===== config.mk =====
export PLATFORM = asap7
export DESIGN_NAME = up_state_ctrl
export DESIGN_NICKNAME = d
export VERILOG_FILES = /design/src/rtl/up_state_ctrl_pkg.sv /design/src/rtl/mux2.sv /design/src/rtl/up_state_ctrl_boot_copier.sv /design/src/rtl/up_state_ctrl.sv
export SDC_FILE = /design/constraint.sdc
export NUM_CORES = 1
export LEC_CHECK = 0
export BUFFER_PORTS_ARGS = -buffer_cell BUFx2_ASAP7_75t_R
export CAP_MARGIN = 10
export CELL_PAD_IN_SITES_DETAIL_PLACEMENT = 0
export CELL_PAD_IN_SITES_GLOBAL_PLACEMENT = 1
export CORE_MARGIN = 2.5
export CORE_UTILIZATION = 32
export CORNER = WC
export DETAILED_ROUTE_END_ITERATION = 10
export GPL_TIMING_DRIVEN = 0
export PLACE_DENSITY_LB_ADDON = 0.12
export SETUP_SLACK_MARGIN = 30.0
export SYNTH_ARGS = -nofsm -noshare
export SYNTH_HDL_FRONTEND = slang
export SYNTH_SLANG_ARGS = --single-unit

===== constraint.sdc =====
# times in ps, capacitances in fF
create_clock -name i_clk -period 1070 [get_ports i_clk]
set_clock_uncertainty 20 [all_clocks]
set_input_delay 0 -clock i_clk [delete_from_list [all_inputs] [get_ports i_clk]]
set_output_delay 0 -clock i_clk [all_outputs]
set_load 1 [all_outputs]

===== src/rtl/up_state_ctrl_pkg.sv =====
// Shared definitions for the uP sequencer: state encoding and datapath width.
package up_state_ctrl_pkg;

  localparam int unsigned WORD_W = 16;

  typedef enum logic [1:0] {
    ST_BOOT    = 2'd0,
    ST_RUN     = 2'd1,
    ST_PAUSING = 2'd2,
    ST_PAUSED  = 2'd3
  } upState_t;

  // Bundled memory-port request: address, write data, write enable.
  typedef struct packed {
    logic [WORD_W-1:0] addr;
    logic [WORD_W-1:0] data;
    logic              wr;
  } memReq_t;

endpackage


===== src/rtl/mux2.sv =====
// Generic 2:1 mux cell; selects i_b when i_sel is high.
module Mux2 #(
  parameter int unsigned W = 1
) (
  input  logic [W-1:0] i_a,
  input  logic [W-1:0] i_b,
  input  logic         i_sel,
  output logic [W-1:0] o_y
);

  assign o_y = i_sel ? i_b : i_a;

endmodule


===== src/rtl/up_state_ctrl_boot_copier.sv =====
// Boot image copier: hands out ready, counts accepted words, flags the last one.
module up_state_ctrl_boot_copier
  import up_state_ctrl_pkg::*;
#(
  parameter int unsigned BOOT_WORDS = 16'h8000
) (
  input  logic              i_clk,
  input  logic              i_rst,
  input  logic              i_active,
  input  logic              i_bootValid,
  output logic              o_bootReady,
  output logic [WORD_W-1:0] o_bootCnt,
  output logic              o_accept,
  output logic              o_done
);

  localparam logic [WORD_W-1:0] LAST_IDX = WORD_W'(BOOT_WORDS - 1);

  logic              readyReg;
  logic [WORD_W-1:0] bootCnt;
  logic              isLast;

  assign isLast   = (bootCnt == LAST_IDX);
  assign o_accept = i_bootValid & readyReg;
  assign o_done   = o_accept & isLast;

  // Ready comes up one clock after reset release and drops for good on the last word.
  always_ff @(posedge i_clk or posedge i_rst) begin
    if (i_rst) begin
      readyReg <= 1'b0;
      bootCnt  <= '0;
    end else begin
      if (o_done)        readyReg <= 1'b0;
      else if (i_active) readyReg <= 1'b1;

      if (o_accept && !isLast) bootCnt <= bootCnt + 1'b1;
    end
  end

  assign o_bootReady = readyReg;
  assign o_bootCnt   = bootCnt;

endmodule


===== src/rtl/up_state_ctrl.sv =====
// uP sequencer: boots memory from an image stream, releases Core, runs pause/resume
// handshakes and lends the memory port to debug while paused.
//  state      | meaning
//  ST_BOOT    | copying boot image into memory, Core held off
//  ST_RUN     | Core running and owning the memory port
//  ST_PAUSING | pause requested from Core, waiting for its acknowledge
//  ST_PAUSED  | Core paused, debug may take the memory port
module up_state_ctrl
  import up_state_ctrl_pkg::*;
#(
  parameter int unsigned BOOT_WORDS = 16'h8000
) (
  input  logic              i_clk,
  input  logic              i_rst,
  input  logic [WORD_W-1:0] i_bootData,
  input  logic              i_bootValid,
  output logic              o_bootReady,
  input  logic              i_pauseReq,
  input  logic              i_resumeReq,
  output logic              o_smIsBooted,
  output logic              o_smStartPause,
  input  logic              i_smNowPaused,
  input  logic              i_coreHlt,
  input  logic [WORD_W-1:0] i_coreAddr,
  input  logic [WORD_W-1:0] i_coreDataOut,
  input  logic              i_coreWr,
  output logic [WORD_W-1:0] o_coreDataIn,
  input  logic              i_dbgReq,
  input  logic [WORD_W-1:0] i_dbgAddr,
  input  logic [WORD_W-1:0] i_dbgData,
  input  logic              i_dbgWr,
  output logic [WORD_W-1:0] o_dbgData,
  output logic              o_dbgGrant,
  output logic [WORD_W-1:0] o_memAddr,
  output logic [WORD_W-1:0] o_memDataOut,
  output logic              o_memWr,
  input  logic [WORD_W-1:0] i_memDataIn,
  output logic              o_paused
);

  upState_t          state, stateNext;
  logic              isBoot;
  logic              bootAccept;
  logic              bootDone;
  logic [WORD_W-1:0] bootCnt;
  memReq_t           bootReq, coreReq, dbgReq, runReq, memReq;

  up_state_ctrl_boot_copier #(.BOOT_WORDS(BOOT_WORDS)) uBootCopier (
    .i_clk       (i_clk),
    .i_rst       (i_rst),
    .i_active    (isBoot),
    .i_bootValid (i_bootValid),
    .o_bootReady (o_bootReady),
    .o_bootCnt   (bootCnt),
    .o_accept    (bootAccept),
    .o_done      (bootDone)
  );

  always_ff @(posedge i_clk or posedge i_rst) begin
    if (i_rst) state <= ST_BOOT;
    else       state <= stateNext;
  end

  always_comb begin
    stateNext      = state;
    o_smIsBooted   = 1'b1;
    o_smStartPause = 1'b0;
    o_paused       = 1'b0;
    o_dbgGrant     = 1'b0;
    unique case (state)
      ST_BOOT: begin
        o_smIsBooted = 1'b0;
        if (bootDone) stateNext = ST_RUN;
      end
      ST_RUN: begin
        if (i_pauseReq || i_coreHlt) stateNext = ST_PAUSING;
      end
      ST_PAUSING: begin
        o_smStartPause = 1'b1;
        if (i_smNowPaused) stateNext = ST_PAUSED;
      end
      ST_PAUSED: begin
        // Held high throughout: Core's paused flag is a delayed copy of this line.
        o_smStartPause = 1'b1;
        o_paused       = 1'b1;
        o_dbgGrant     = i_dbgReq;
        if (i_resumeReq && !i_pauseReq) stateNext = ST_RUN;
      end
      default: stateNext = ST_BOOT;
    endcase
  end

  assign isBoot  = (state == ST_BOOT);
  assign bootReq = '{addr: bootCnt,    data: i_bootData,    wr: bootAccept};
  assign coreReq = '{addr: i_coreAddr, data: i_coreDataOut, wr: i_coreWr};
  assign dbgReq  = '{addr: i_dbgAddr,  data: i_dbgData,     wr: i_dbgWr};

  Mux2 #(.W($bits(memReq_t))) uDbgMux (
    .i_a   (coreReq),
    .i_b   (dbgReq),
    .i_sel (o_dbgGrant),
    .o_y   (runReq)
  );

  Mux2 #(.W($bits(memReq_t))) uBootMux (
    .i_a   (runReq),
    .i_b   (bootReq),
    .i_sel (isBoot),
    .o_y   (memReq)
  );

  assign o_memAddr    = memReq.addr;
  assign o_memDataOut = memReq.data;
  assign o_memWr      = memReq.wr;
  assign o_coreDataIn = i_memDataIn;
  assign o_dbgData    = i_memDataIn;

endmodule


## Word-level counts from Yosys, hierarchy flattened

Index checks and enable logic that the tools add are counted.

- Mux-type cells: 13
- $lt $le $gt $ge: 0
- Div/mod/pow operators: 0
- $add $sub $neg: 1
- Equal/unequal tests: 8
- $mul: 0
- Shifts and indexed selects: 0
- Reductions and logical operators: 9
- Bitwise operators: 2

Operator list:

| cell | number |
|---|---|
| $mux W33 | 2 |
| $add A16 B1 Y16 const B | 1 |
| $eq A16 B15 Y1 const B | 1 |
| $mux W2 | 4 |
| $ne A2 B2 Y1 const B | 4 |
| $pmux W2 S4 | 1 |
| $mux W1 | 6 |
| $eq A2 B2 Y1 const B | 2 |
| $reduce_and A4 Y1 | 1 |
| $and A1 B1 Y1 | 2 |
| $eq A2 B1 Y1 const B | 1 |
| $logic_and A1 B1 Y1 | 2 |
| $logic_not A1 Y1 | 2 |
| $logic_not A2 Y1 | 1 |
| $reduce_bool A2 Y1 | 1 |
| $reduce_or A2 Y1 | 1 |
| $logic_or A1 B1 Y1 | 1 |

- Input port bits: 106
- Flip-flop bits (word level): 19
- Latch bits: 0
- Memories: 0
- Bits in read-only memories: 0
- Memory bits (writable): 0

## Longest topological paths before layout

Gate-level depths: netlist of the first run.

- Depth in word-level cells: 4
- Gate-level depth with buffers: 7

## Cells and area by module

From an unflattened synthesis of the first run, not the netlist that was laid out.

- Cell total of the unflattened synthesis: 281
- Area total of the unflattened synthesis: 30.880 um2

Modules (own cells, without submodules):

| module | area each (um2) | times used | sequential area each (um2) | cells an instance |
|---|---|---|---|---|
| Mux2 | 6.678 | 2 | 0.000 | 73 |
| up_state_ctrl_boot_copier | 12.743 | 1 | 6.444 | 84 |
| up_state_ctrl | 4.782 | 1 | 0.758 | 51 |

## Worst setup path before layout of the first run

Ideal clock, no wire load.

- Kind: register to register
- From: reg uBootCopier.bootCnt[1] (netlist: uBootCopier.o_bootCnt[1])
- To: reg uBootCopier.bootCnt[11] (netlist: uBootCopier.o_bootCnt[11])
- Path buffers: 1
- Cell stages (with the launch flop): 6
- Data required time: 1,015.5 ps
- Data arrival time: 410.8 ps
- Slack: 604.7 ps
- Cell sequence: DFFASRHQNx1 > OR4x1 > OR4x1 > BUFx6f > OR5x1 > XOR2x2

- Longest elaborated chain between the ends: 3
- Elaborated cells between the ends (all ways): 4
- Classes of those cells: add/sub: 1; eq/ne: 1; reduce/logical: 2

Ends and longest elaborated chain:

| item | RTL line | source |
|---|---|---|
| start, declared | up_state_ctrl_boot_copier.sv:20 | `logic [WORD_W-1:0] bootCnt;` |
| start signal, assigned | up_state_ctrl_boot_copier.sv:36 | `if (o_accept && !isLast) bootCnt <= bootCnt + 1'b1;` |
| branches (longest 3 deep; another with $add A16 B1 Y16) | - |  |

Parallel ways; which one is timed is not known.
A chain may end at the register's enable or synchronous reset.

## Worst setup path after layout of the first run

- From: reg state[0]
- To: out o_memAddr[2]

- Longest elaborated chain between the ends: 4
- Elaborated cells between the ends (all ways): 5
- Classes of those cells: eq/ne: 1; mux: 3; reduce/logical: 1

Ends and longest elaborated chain:

| item | RTL line | source |
|---|---|---|
| start, declared | up_state_ctrl.sv:41 | `upState_t state, stateNext;` |
| start signal, assigned | up_state_ctrl.sv:61 | `else state <= stateNext;` |
| $eq A2 B2 Y1 | up_state_ctrl.sv:70 | `unique case (state)` |
| $mux W1 | up_state_ctrl.sv:70 |  |
| $mux W33 | mux2.sv:11 | `assign o_y = i_sel ? i_b : i_a;` |
| $mux W33 * | mux2.sv:11 |  |
| end, declared | up_state_ctrl.sv:34 | `output logic [WORD_W-1:0] o_memAddr,` |

Every way passes the cells marked *; elsewhere a longest branch is shown, timed or not.

==> results.yml, run 1 <==
outcome:
  outcome: "completed"
sta:
  tightest_slew_ps: 264
  rsz0062_at_grt: "no"
  max_freq_mhz: 1930
  slew_headroom_pct: 17.4
  setup_ws_ps: 552
  slew_viol_final: 0
  min_period_ps: 518
  hold_violations: 0
  setup_viol: 0
  tns_ps: 0
  period_share_pct: 48.4
detailed_routing:
  drt_iter0_markers: 81
  final_antenna_net_count: 0
  wl_mm: 1.24
  first_pass_iters: 4
  remaining_drc_errors: 0
  avgRoutedWirePerCell_um: 2.41
  viasPerCell: 6.31
  vias: 3258
cts:
  clk_pin_slew_ps: 52
  cts_tree: "built"
  cts_inserted_buffers: 3
  cts.sinks: 19
  cts_resized: 0
  clock_tree.buffer_depth: 2
  insertion_delay_ps: 69
  cts_root_buf: "BUFx2"
  htreeDepth: 1
die:
  dieArea_um2: 217
  die_x_um: 14.7
  ios: 176
  initial_utilization_pct: 33.1
  dieHeight_um: 14.7
  rows: 35
  core_area_um2: 91.3
place:
  placed_cell_area_um2: 44.6
  post-place-ws_ps: 590
  portBuffers: 158
  routabilityCongestion: 0.542
  hpwlAfterDp_mm: 1.07
setup_path:
  critical_path_peak_fanout: 10
  cp.arrival_ps: 498
  critPathKind: "reg2out"
  cp-end-kind: "primary output"
  cp.required_ps: 1050
  start_kind: "register"
logic_synthesis:
  ys_seq_elements: 19
  synth.distinct_cells: 28
  synthFlopType: "DFFASRHQNx1"
  synth.avg_cell_area_um2: 0.117
  syn-cell-area_um2: 30.2
  synth_cells: 258
  synth_warnings: 1
  ys_seq_area_share_pct: 23.8
  async_flop_share_pct: 100
  netlist.area_leader.share_pct: 23.8
  yosysTopAreaCell: "DFFASRHQNx1"
  synth.top_cells.by_area: "DFFASRHQNx1, BUFx2, AO221x1, AND3x1, OA21x2"
power:
  p_per_area_nw_per_um2: 3020
  switching_power_mw: 0.0554
  p_int_mw: 0.0813
  finalPower_mw: 0.137
  p_sw_share_pct: 40.4
  peakVddDrop_mv: 0.781
  pwr-share-comb_pct: 70.0
  power_frac_clock_pct: 5.8
  p_seq_share_pct: 24.2
  power_leakage_nw: 470
cells_and_area:
  area_growth_syn_to_layout_pct: 50.4
  diodes: 0
  fin_nets: 553
  drive_above_1_share_pct: 60.5
  design_area_um2: 45.4
global_routing:
  grt_pass1_vias: 3002
  grt_pass1_wl_mm: 1.76
  grt.overflow.total: 0
  grt_usage_pct: 6.48
  grt_max_degree: 20
hold_path:
  hold_path_class: "in2reg"
job:
  drv_cap: 0
[cells in the final DEF (no fill, tap or decap), drive strengths merged]
cell	instances
OR3	7
AO32	1
OR2	2
NOR3	1
INV	12
AND3	33
AO21	24
XOR2	5
XNOR2	7
AND2	1
BUF	227
AOI21	5
NAND2	2
AO221	21
AOI211	1
DFFASRHQN	19
TIEHI	19
AND4	1
OR4	7
NOR2	20
AND5	1
OA211	3
OA21	24
OR5	3
[power groups by stage]
stage	clock network (mW)	logic (mW)	registers (mW)
3_3_place_gp	0	0.0965	0.0337
3_5_place_dp	0	0.0966	0.0337
4_1_cts	0.00817	0.0978	0.0332
2_1_floorplan	0	0.0669	0.0326
6_report	0.00802	0.0960	0.0332
5_1_grt	0.00870	0.102	0.0339
[timing repair]
action | 4_1_cts | 5_1_grt
hold endpoints to repair | 25 | 0
hold buffers | 8 | 0
setup buffers | 0 | 0
[logic make-up (layout without fill, tap and decap cells)]
logic type / count (synthesis) / after routing / share of synthesized area, %
AND/OR/NAND/NOR: 78 / 78 / 24.4
buffers and inverters: 69 / 239 / 16.0
flip-flops: 19 / 19 / 23.8
AO/OA/AOI/OAI: 79 / 79 / 29.2
other: 1 / 19 / 0.145
XOR/XNOR: 12 / 12 / 6.46
[cells in the mapped netlist (all sizes together), types with 5 or more instances]
library cell / count
NOR2: 20
AO221: 21
AO21: 24
OR3: 7
XOR2: 5
OA21: 24
XNOR2: 7
AOI21: 5
BUF: 57
OR4: 7
DFFASRHQN: 19
AND3: 33
INV: 12
[worst max-delay path, stage by stage, from the launching register on]
cell	delay, ps
DFFASRHQNx1	89
BUFx2	47
NOR2x1	52
NAND2x1	64
BUFx2	66
AO221x1	49
OA21x2	32
BUFx2	28
[stage by stage]
stage               util (%)  cells  hold slack, ps
CTS                     49.8    516            7.91
finish                  49.8    516            9.06
floorplan                  -    276           0.899
global route            49.8    516            8.68
global placement        48.8    504            25.2
detailed placement      48.8    504            25.2
[state kept, by name, summed over array words and instances (netlist names)]
name                     flops
uBootCopier.o_bootReady      1
uBootCopier.o_bootCnt       16
state                        2
[worst paths after layout]
path	slack, ps	cells past startpoint	from	to
max reg2reg	580	5	uBootCopier.o_bootCnt[1]	uBootCopier.o_bootCnt[11]
min	9	6	i_pauseReq	state[1]
min in group asynchronous	23	4	i_rst	uBootCopier.o_bootCnt[6]
min reg2reg	74	1	uBootCopier.o_bootCnt[2]	uBootCopier.o_bootCnt[2]
max in group asynchronous	950	4	i_rst	uBootCopier.o_bootCnt[11]
max	552	7	state[0]	o_memAddr[2]
[layout make-up]
cell class | count | area, µm²
plain buffers | 57 | 4.30
clock buffers | 4 | 0.292
fillers | 568 | 45.9
inverters | 12 | 0.525
multi-input cells | 169 | 18.2
flip-flops and latches | 19 | 7.20
well taps | 70 | 2.04
tie cells | 19 | 0.831
repair buffers | 166 | 12.1
[layer usage]
layer / global-route usage, % / vias to the layer above / routed length (µm)
M1: - / 1254 / -
M2: 12.8 / 1655 / 422
M3: 11.2 / 260 / 485
M4: 4.25 / 89 / 195
M5: 4.01 / 0 / 140
M6: 0 / 0 / 0
M7: 0 / - / 0
No activity file was read; power rests on OpenSTA's default activity.
==> inputs of run 2 (changes only) <==
--- a/config.mk
+++ b/config.mk
@@ -10,7 +10,7 @@
 export CELL_PAD_IN_SITES_DETAIL_PLACEMENT = 0
 export CELL_PAD_IN_SITES_GLOBAL_PLACEMENT = 1
 export CORE_MARGIN = 2.5
-export CORE_UTILIZATION = 32
+export CORE_UTILIZATION = 27
 export CORNER = WC
 export DETAILED_ROUTE_END_ITERATION = 10
 export GPL_TIMING_DRIVEN = 0
==> constraint.sdc (replaced) <==
# times in ps, capacitances in fF
create_clock -name i_clk -period 460 [get_ports i_clk]
set_clock_uncertainty 20 [all_clocks]
set_input_delay 0 -clock i_clk [delete_from_list [all_inputs] [get_ports i_clk]]
set_output_delay 0 -clock i_clk [all_outputs]
set_load 1 [all_outputs]
==> results.yml, run 2 (synthesized netlist as in run 1, its figures left out) <==
die:
  dieHeight_um: 15.6
  ios: 176
  core_area_um2: 108
  die_x_um: 15.6
  dieArea_um2: 243
  initial_utilization_pct: 28.0
  rows: 38
cts:
  cts_tree: "built"
  cts.sinks: 19
  clock_tree.buffer_depth: 2
  cts_inserted_buffers: 3
  insertion_delay_ps: 68
  htreeDepth: 1
  clk_pin_slew_ps: 51
  cts_root_buf: "BUFx2"
power:
  peakVddDrop_mv: 2.24
  power_leakage_nw: 549
  p_per_area_nw_per_um2: 7600
cells_and_area:
  multi_input_area_um2: 18.3
  diodes: 0
  largest_register_ffs: 16
  drive_above_1_share_pct: 63.4
  layout_common_cells: "BUFx2, BUFx3, AND3x1"
  layout_commonest_cell: "BUFx2"
  area_growth_syn_to_layout_pct: 63.2
  seq_area_um2: 7.20
  nFillCells: 636
  instances_no_fill: 549
  design_area_um2: 49.3
  fin_nets: 580
global_routing:
  grt_pass1_wl_mm: 1.92
  grt_pass1_vias: 3203
  grt.overflow.total: 0
  grt_max_degree: 20
  grt_usage_pct: 6.25
detailed_routing:
  first_pass_iters: 4
  viasPerCell: 6.22
  wl_m3_um: 527
  vias: 3414
  dr_wl_m4_um: 188
  remaining_drc_errors: 0
  avgRoutedWirePerCell_um: 2.44
  wl_m2_um: 491
  wl_mm: 1.34
  drt_iter0_markers: 70
  final_antenna_net_count: 0
outcome:
  outcome: "finished, violations left"
  violations: "negative setup slack"
sta:
  slew_viol_final: 0
  rsz0062_at_grt: "yes"
  tightest_slew_ps: 258
  slew_headroom_pct: 19.4
  hold_violations: 0
  tns_ps: -4.24
  period_share_pct: 101
  setup_viol: 2
  setup_ws_ps: -3.91
  min_period_ps: 464
  max_freq_mhz: 2160
setup_path:
  critPathKind: "reg2reg"
  cp-end-kind: "register"
  path_buf_inv: 2
  start_kind: "register"
  cpPeakStageDelay_ps: 101
  crit_family: "simple AND/OR/NAND/NOR gates"
  cp.arrival_ps: 488
  slowest_stage: "DFFASRHQNx1"
  critical_path_peak_fanout: 7
  crit_chain: "BUFx6f -> OR4x1 -> OR4x1 -> BUFx6f -> OR4x2 -> XOR2x2"
  cp.required_ps: 484
place:
  dp_cells: 510
  hpwlAfterDp_mm: 1.10
  portBuffers: 158
  placed_cell_area_um2: 44.7
  routabilityCongestion: 0.544
job:
  drv_cap: 0
hold_path:
  hold_path_class: "in2reg"
[run 2: metrics by stage]
step / power, mW / setup slack, ps / hold slack (ps) / util (%)
floorplan: 0.231 / 2.00 / 0.899 / -
global placement: 0.304 / -14.6 / 25.2 / 41.4
detailed placement: 0.304 / -14.2 / 25.0 / 41.4
CTS: 0.359 / -4.05 / 6.32 / 44.5
global route: 0.394 / -13.3 / 9.39 / 45.7
finish: 0.375 / -3.91 / 10.2 / 45.7
[run 2: final timing paths]
path                                                from                   endpoint  slack (ps)  cells past startpoint
worst max register to register  uBootCopier.o_bootCnt[5]  uBootCopier.o_bootCnt[14]          -4                      6
max in group asynchronous                          i_rst                   state[0]         344                      4
min in group asynchronous                          i_rst   uBootCopier.o_bootCnt[5]          22                      4
worst max-delay path            uBootCopier.o_bootCnt[5]  uBootCopier.o_bootCnt[14]          -4                      6
worst min register to register  uBootCopier.o_bootCnt[4]   uBootCopier.o_bootCnt[4]          76                      1
worst min-delay path                          i_pauseReq                   state[1]          10                      6
[run 2: worst min-delay path: stages]
cell and delay (ps):
BUFx2 26, INVx1 12, AO32x1 31, BUFx2 25, INVx1 9, BUFx2 26
[run 2: power breakdown]
| group | internal [mW] | total (mW) | switching, mW |
|---|---|---|---|
| clock network | 0.00690 | 0.0187 | 0.0118 |
| logic | 0.167 | 0.288 | 0.121 |
| registers | 0.0583 | 0.0679 | 0.00952 |
| total | 0.232 | 0.375 | 0.142 |
[run 2: per-layer routing]
layer / global-route usage (%) / part of all wire, %
M2: 12.7 / 37
M3: 10.5 / 39
M4: 4.28 / 14
M5: 3.59 / 9.9
M6: 0 / 0
M7: 0 / 0
[run 2: area by class of cell]
class                      instances  area share, %
timing repair buffer             193           30.2
sequential                        19           14.6
inverter                          12           1.06
tie                               19           1.68
clock buffer                       4          0.591
buffer                            57           10.3
tap                               76           4.49
multi-input combinational        169           37.1
[run 2: timing repair]
action / 4_1_cts / 5_1_grt
setup buffers: 19 / 5
hold endpoints to repair: 25 / 0
setup endpoints to repair: 47 / 46
hold buffers: 8 / 0
gates cloned: 0 / 3
pin swaps: 10 / 7
gates resized for setup: 37 / 37
==> inputs of run 3 (changes only) <==
--- a/config.mk
+++ b/config.mk
@@ -6,9 +6,9 @@
 export NUM_CORES = 1
 export LEC_CHECK = 0
 export BUFFER_PORTS_ARGS = -buffer_cell BUFx2_ASAP7_75t_R
-export CAP_MARGIN = 10
 export CELL_PAD_IN_SITES_DETAIL_PLACEMENT = 0
 export CELL_PAD_IN_SITES_GLOBAL_PLACEMENT = 1
+export CORE_ASPECT_RATIO = 0.8
 export CORE_MARGIN = 2.5
 export CORE_UTILIZATION = 27
 export CORNER = WC
==> results.yml, run 3 (synthesized netlist as in run 1, its figures left out) <==
outcome:
  outcome: "finished, violations left"
  violations: "negative hold slack"
setup_path:
  cp-end-kind: "register"
  worst-r2r-setup-slack_ps: 0.3
  start_kind: "register"
  crit_start: "uBootCopier.o_bootCnt[5]"
  cp.required_ps: 487
  critical_path_peak_fanout: 8
  cp.arrival_ps: 487
  reg2reg_depth: 6
  crit_end: "uBootCopier.o_bootCnt[14]"
  r2r-end: "uBootCopier.o_bootCnt[14]"
  reg2reg_from: "uBootCopier.o_bootCnt[5]"
  critPathKind: "reg2reg"
cells_and_area:
  area_growth_syn_to_layout_pct: 68.4
  layout_commonest_cell: "BUFx2"
  largest_register_ffs: 16
  final_util_pct: 47.1
  layout_common_cells: "BUFx2, BUFx3, AND3x1"
  instances_no_fill: 553
  diodes: 0
  fin_nets: 592
  nFillCells: 640
  drive_above_1_share_pct: 64.5
detailed_routing:
  wl_m3_um: 520
  wl_mm: 1.36
  viasPerCell: 6.26
  wl_m2_um: 468
  first_pass_iters: 4
  drt_iter0_markers: 50
  vias: 3460
  remaining_drc_errors: 0
  avgRoutedWirePerCell_um: 2.46
  dr_wl_m4_um: 208
  final_antenna_net_count: 0
place:
  dp_cells: 502
  routabilityCongestion: 0.542
  post-place-ws_ps: -12.7
  portBuffers: 158
  hpwlAfterDp_mm: 1.10
sta:
  rsz0062_at_grt: "yes"
  slew_headroom_pct: 19.2
  min_period_ps: 460
  setup_ws_ps: 0.329
  period_share_pct: 99.9
  setup_viol: 0
  tightest_slew_ps: 259
  max_freq_mhz: 2180
  hold_violations: 12
  hold_ws_ps: -5.53
  slew_viol_final: 0
global_routing:
  grt_max_degree: 20
  grt_pass1_wl_mm: 1.92
  grt.overflow.total: 0
  grt_pass1_vias: 3246
  grt_usage_pct: 6.37
cts:
  cts_root_buf: "BUFx4"
  htreeDepth: 1
  clock_tree.buffer_depth: 2
  cts_inserted_buffers: 3
  cts.sinks: 19
  clk_pin_slew_ps: 33
  insertion_delay_ps: 74
  cts_tree: "built"
die:
  dieArea_um2: 243
  dieHeight_um: 14.5
  die_x_um: 16.8
  initial_utilization_pct: 28.0
  rows: 34
  core_area_um2: 108
  ios: 176
job:
  drv_cap: 0
power:
  peakVddDrop_mv: 1.77
  p_per_area_nw_per_um2: 8120
  power_leakage_nw: 583
hold_path:
  hold_path_class: "in2async"
==> run 3: metrics by stage <==
stage          hold slack [ps]  TNS [ps]  area, µm²  power (mW)
2_1_floorplan            0.899         0       31.0       0.231
3_3_place_gp              25.2     -24.0       44.5       0.304
3_5_place_dp              25.2     -25.3       44.5       0.304
4_1_cts                 0.0386         0       49.9       0.403
5_1_grt                   2.21      -169       50.9       0.432
6_report                 -5.53         0       50.9       0.413
==> run 3: report_power, final <==
part	switching (mW)	total (mW)	leakage, nW	internal [mW]
clock network	0.0120	0.0228	5.89	0.0109
logic	0.130	0.322	529	0.192
registers	0.00951	0.0681	48.2	0.0585
==> run 3: worst min-delay path by stage <==
stage | start | to | slack, ps | cells after the start
final | i_rst | uBootCopier.o_bootCnt[2] | -6 | 3
after global routing | i_rst | uBootCopier.o_bootCnt[2] | 2 | 3
after CTS | i_rst | uBootCopier.o_bootCnt[2] | 0.04 | 3
after detailed placement | i_memDataIn[0] | o_coreDataIn[0] | 25 | 2
after global placement | i_memDataIn[8] | o_dbgData[8] | 25 | 2
after floorplan | i_memDataIn[0] | o_coreDataIn[0] | 0.9 | 1
==> run 3: area by class of cell <==
type | instances | area (µm²) | area share, %
Buffer | 57 | 5.45 | 10.7
Clock buffer | 4 | 0.379 | 0.745
Inverter | 12 | 0.525 | 1.03
Multi-Input combinational cell | 170 | 18.5 | 36.4
Sequential cell | 19 | 7.20 | 14.2
Tap cell | 68 | 1.98 | 3.90
Tie cell | 19 | 0.831 | 1.63
Timing Repair Buffer | 204 | 16.0 | 31.4
==> run 3: repair_timing <==
item,in CTS,in global routing
resized for setup,73,15
cloned,6,1
pin swaps,20,17
hold buffers,7,0
setup buffers,26,7
endpoints found under the setup margin,47,47
hold endpoints to repair,25,0
==> run 3: worst max-delay path: stages (launching register included) <==
cell and delay [ps]:
DFFASRHQNx1 96, BUFx6f 34, OR4x1 58, OR4x1 64, BUFx6f 34, OR4x2 73
XOR2x2 52
==> run 3: per-layer routing <==
layer  vias up  track usage [%]  share of wire (%)
M7           -                0                  0
M6           0                0                  0
M5           0             4.46                 12
M4         101             4.80                 15
M3         257             10.5                 38
M2        1770             12.1                 34
M1        1332                -                  -
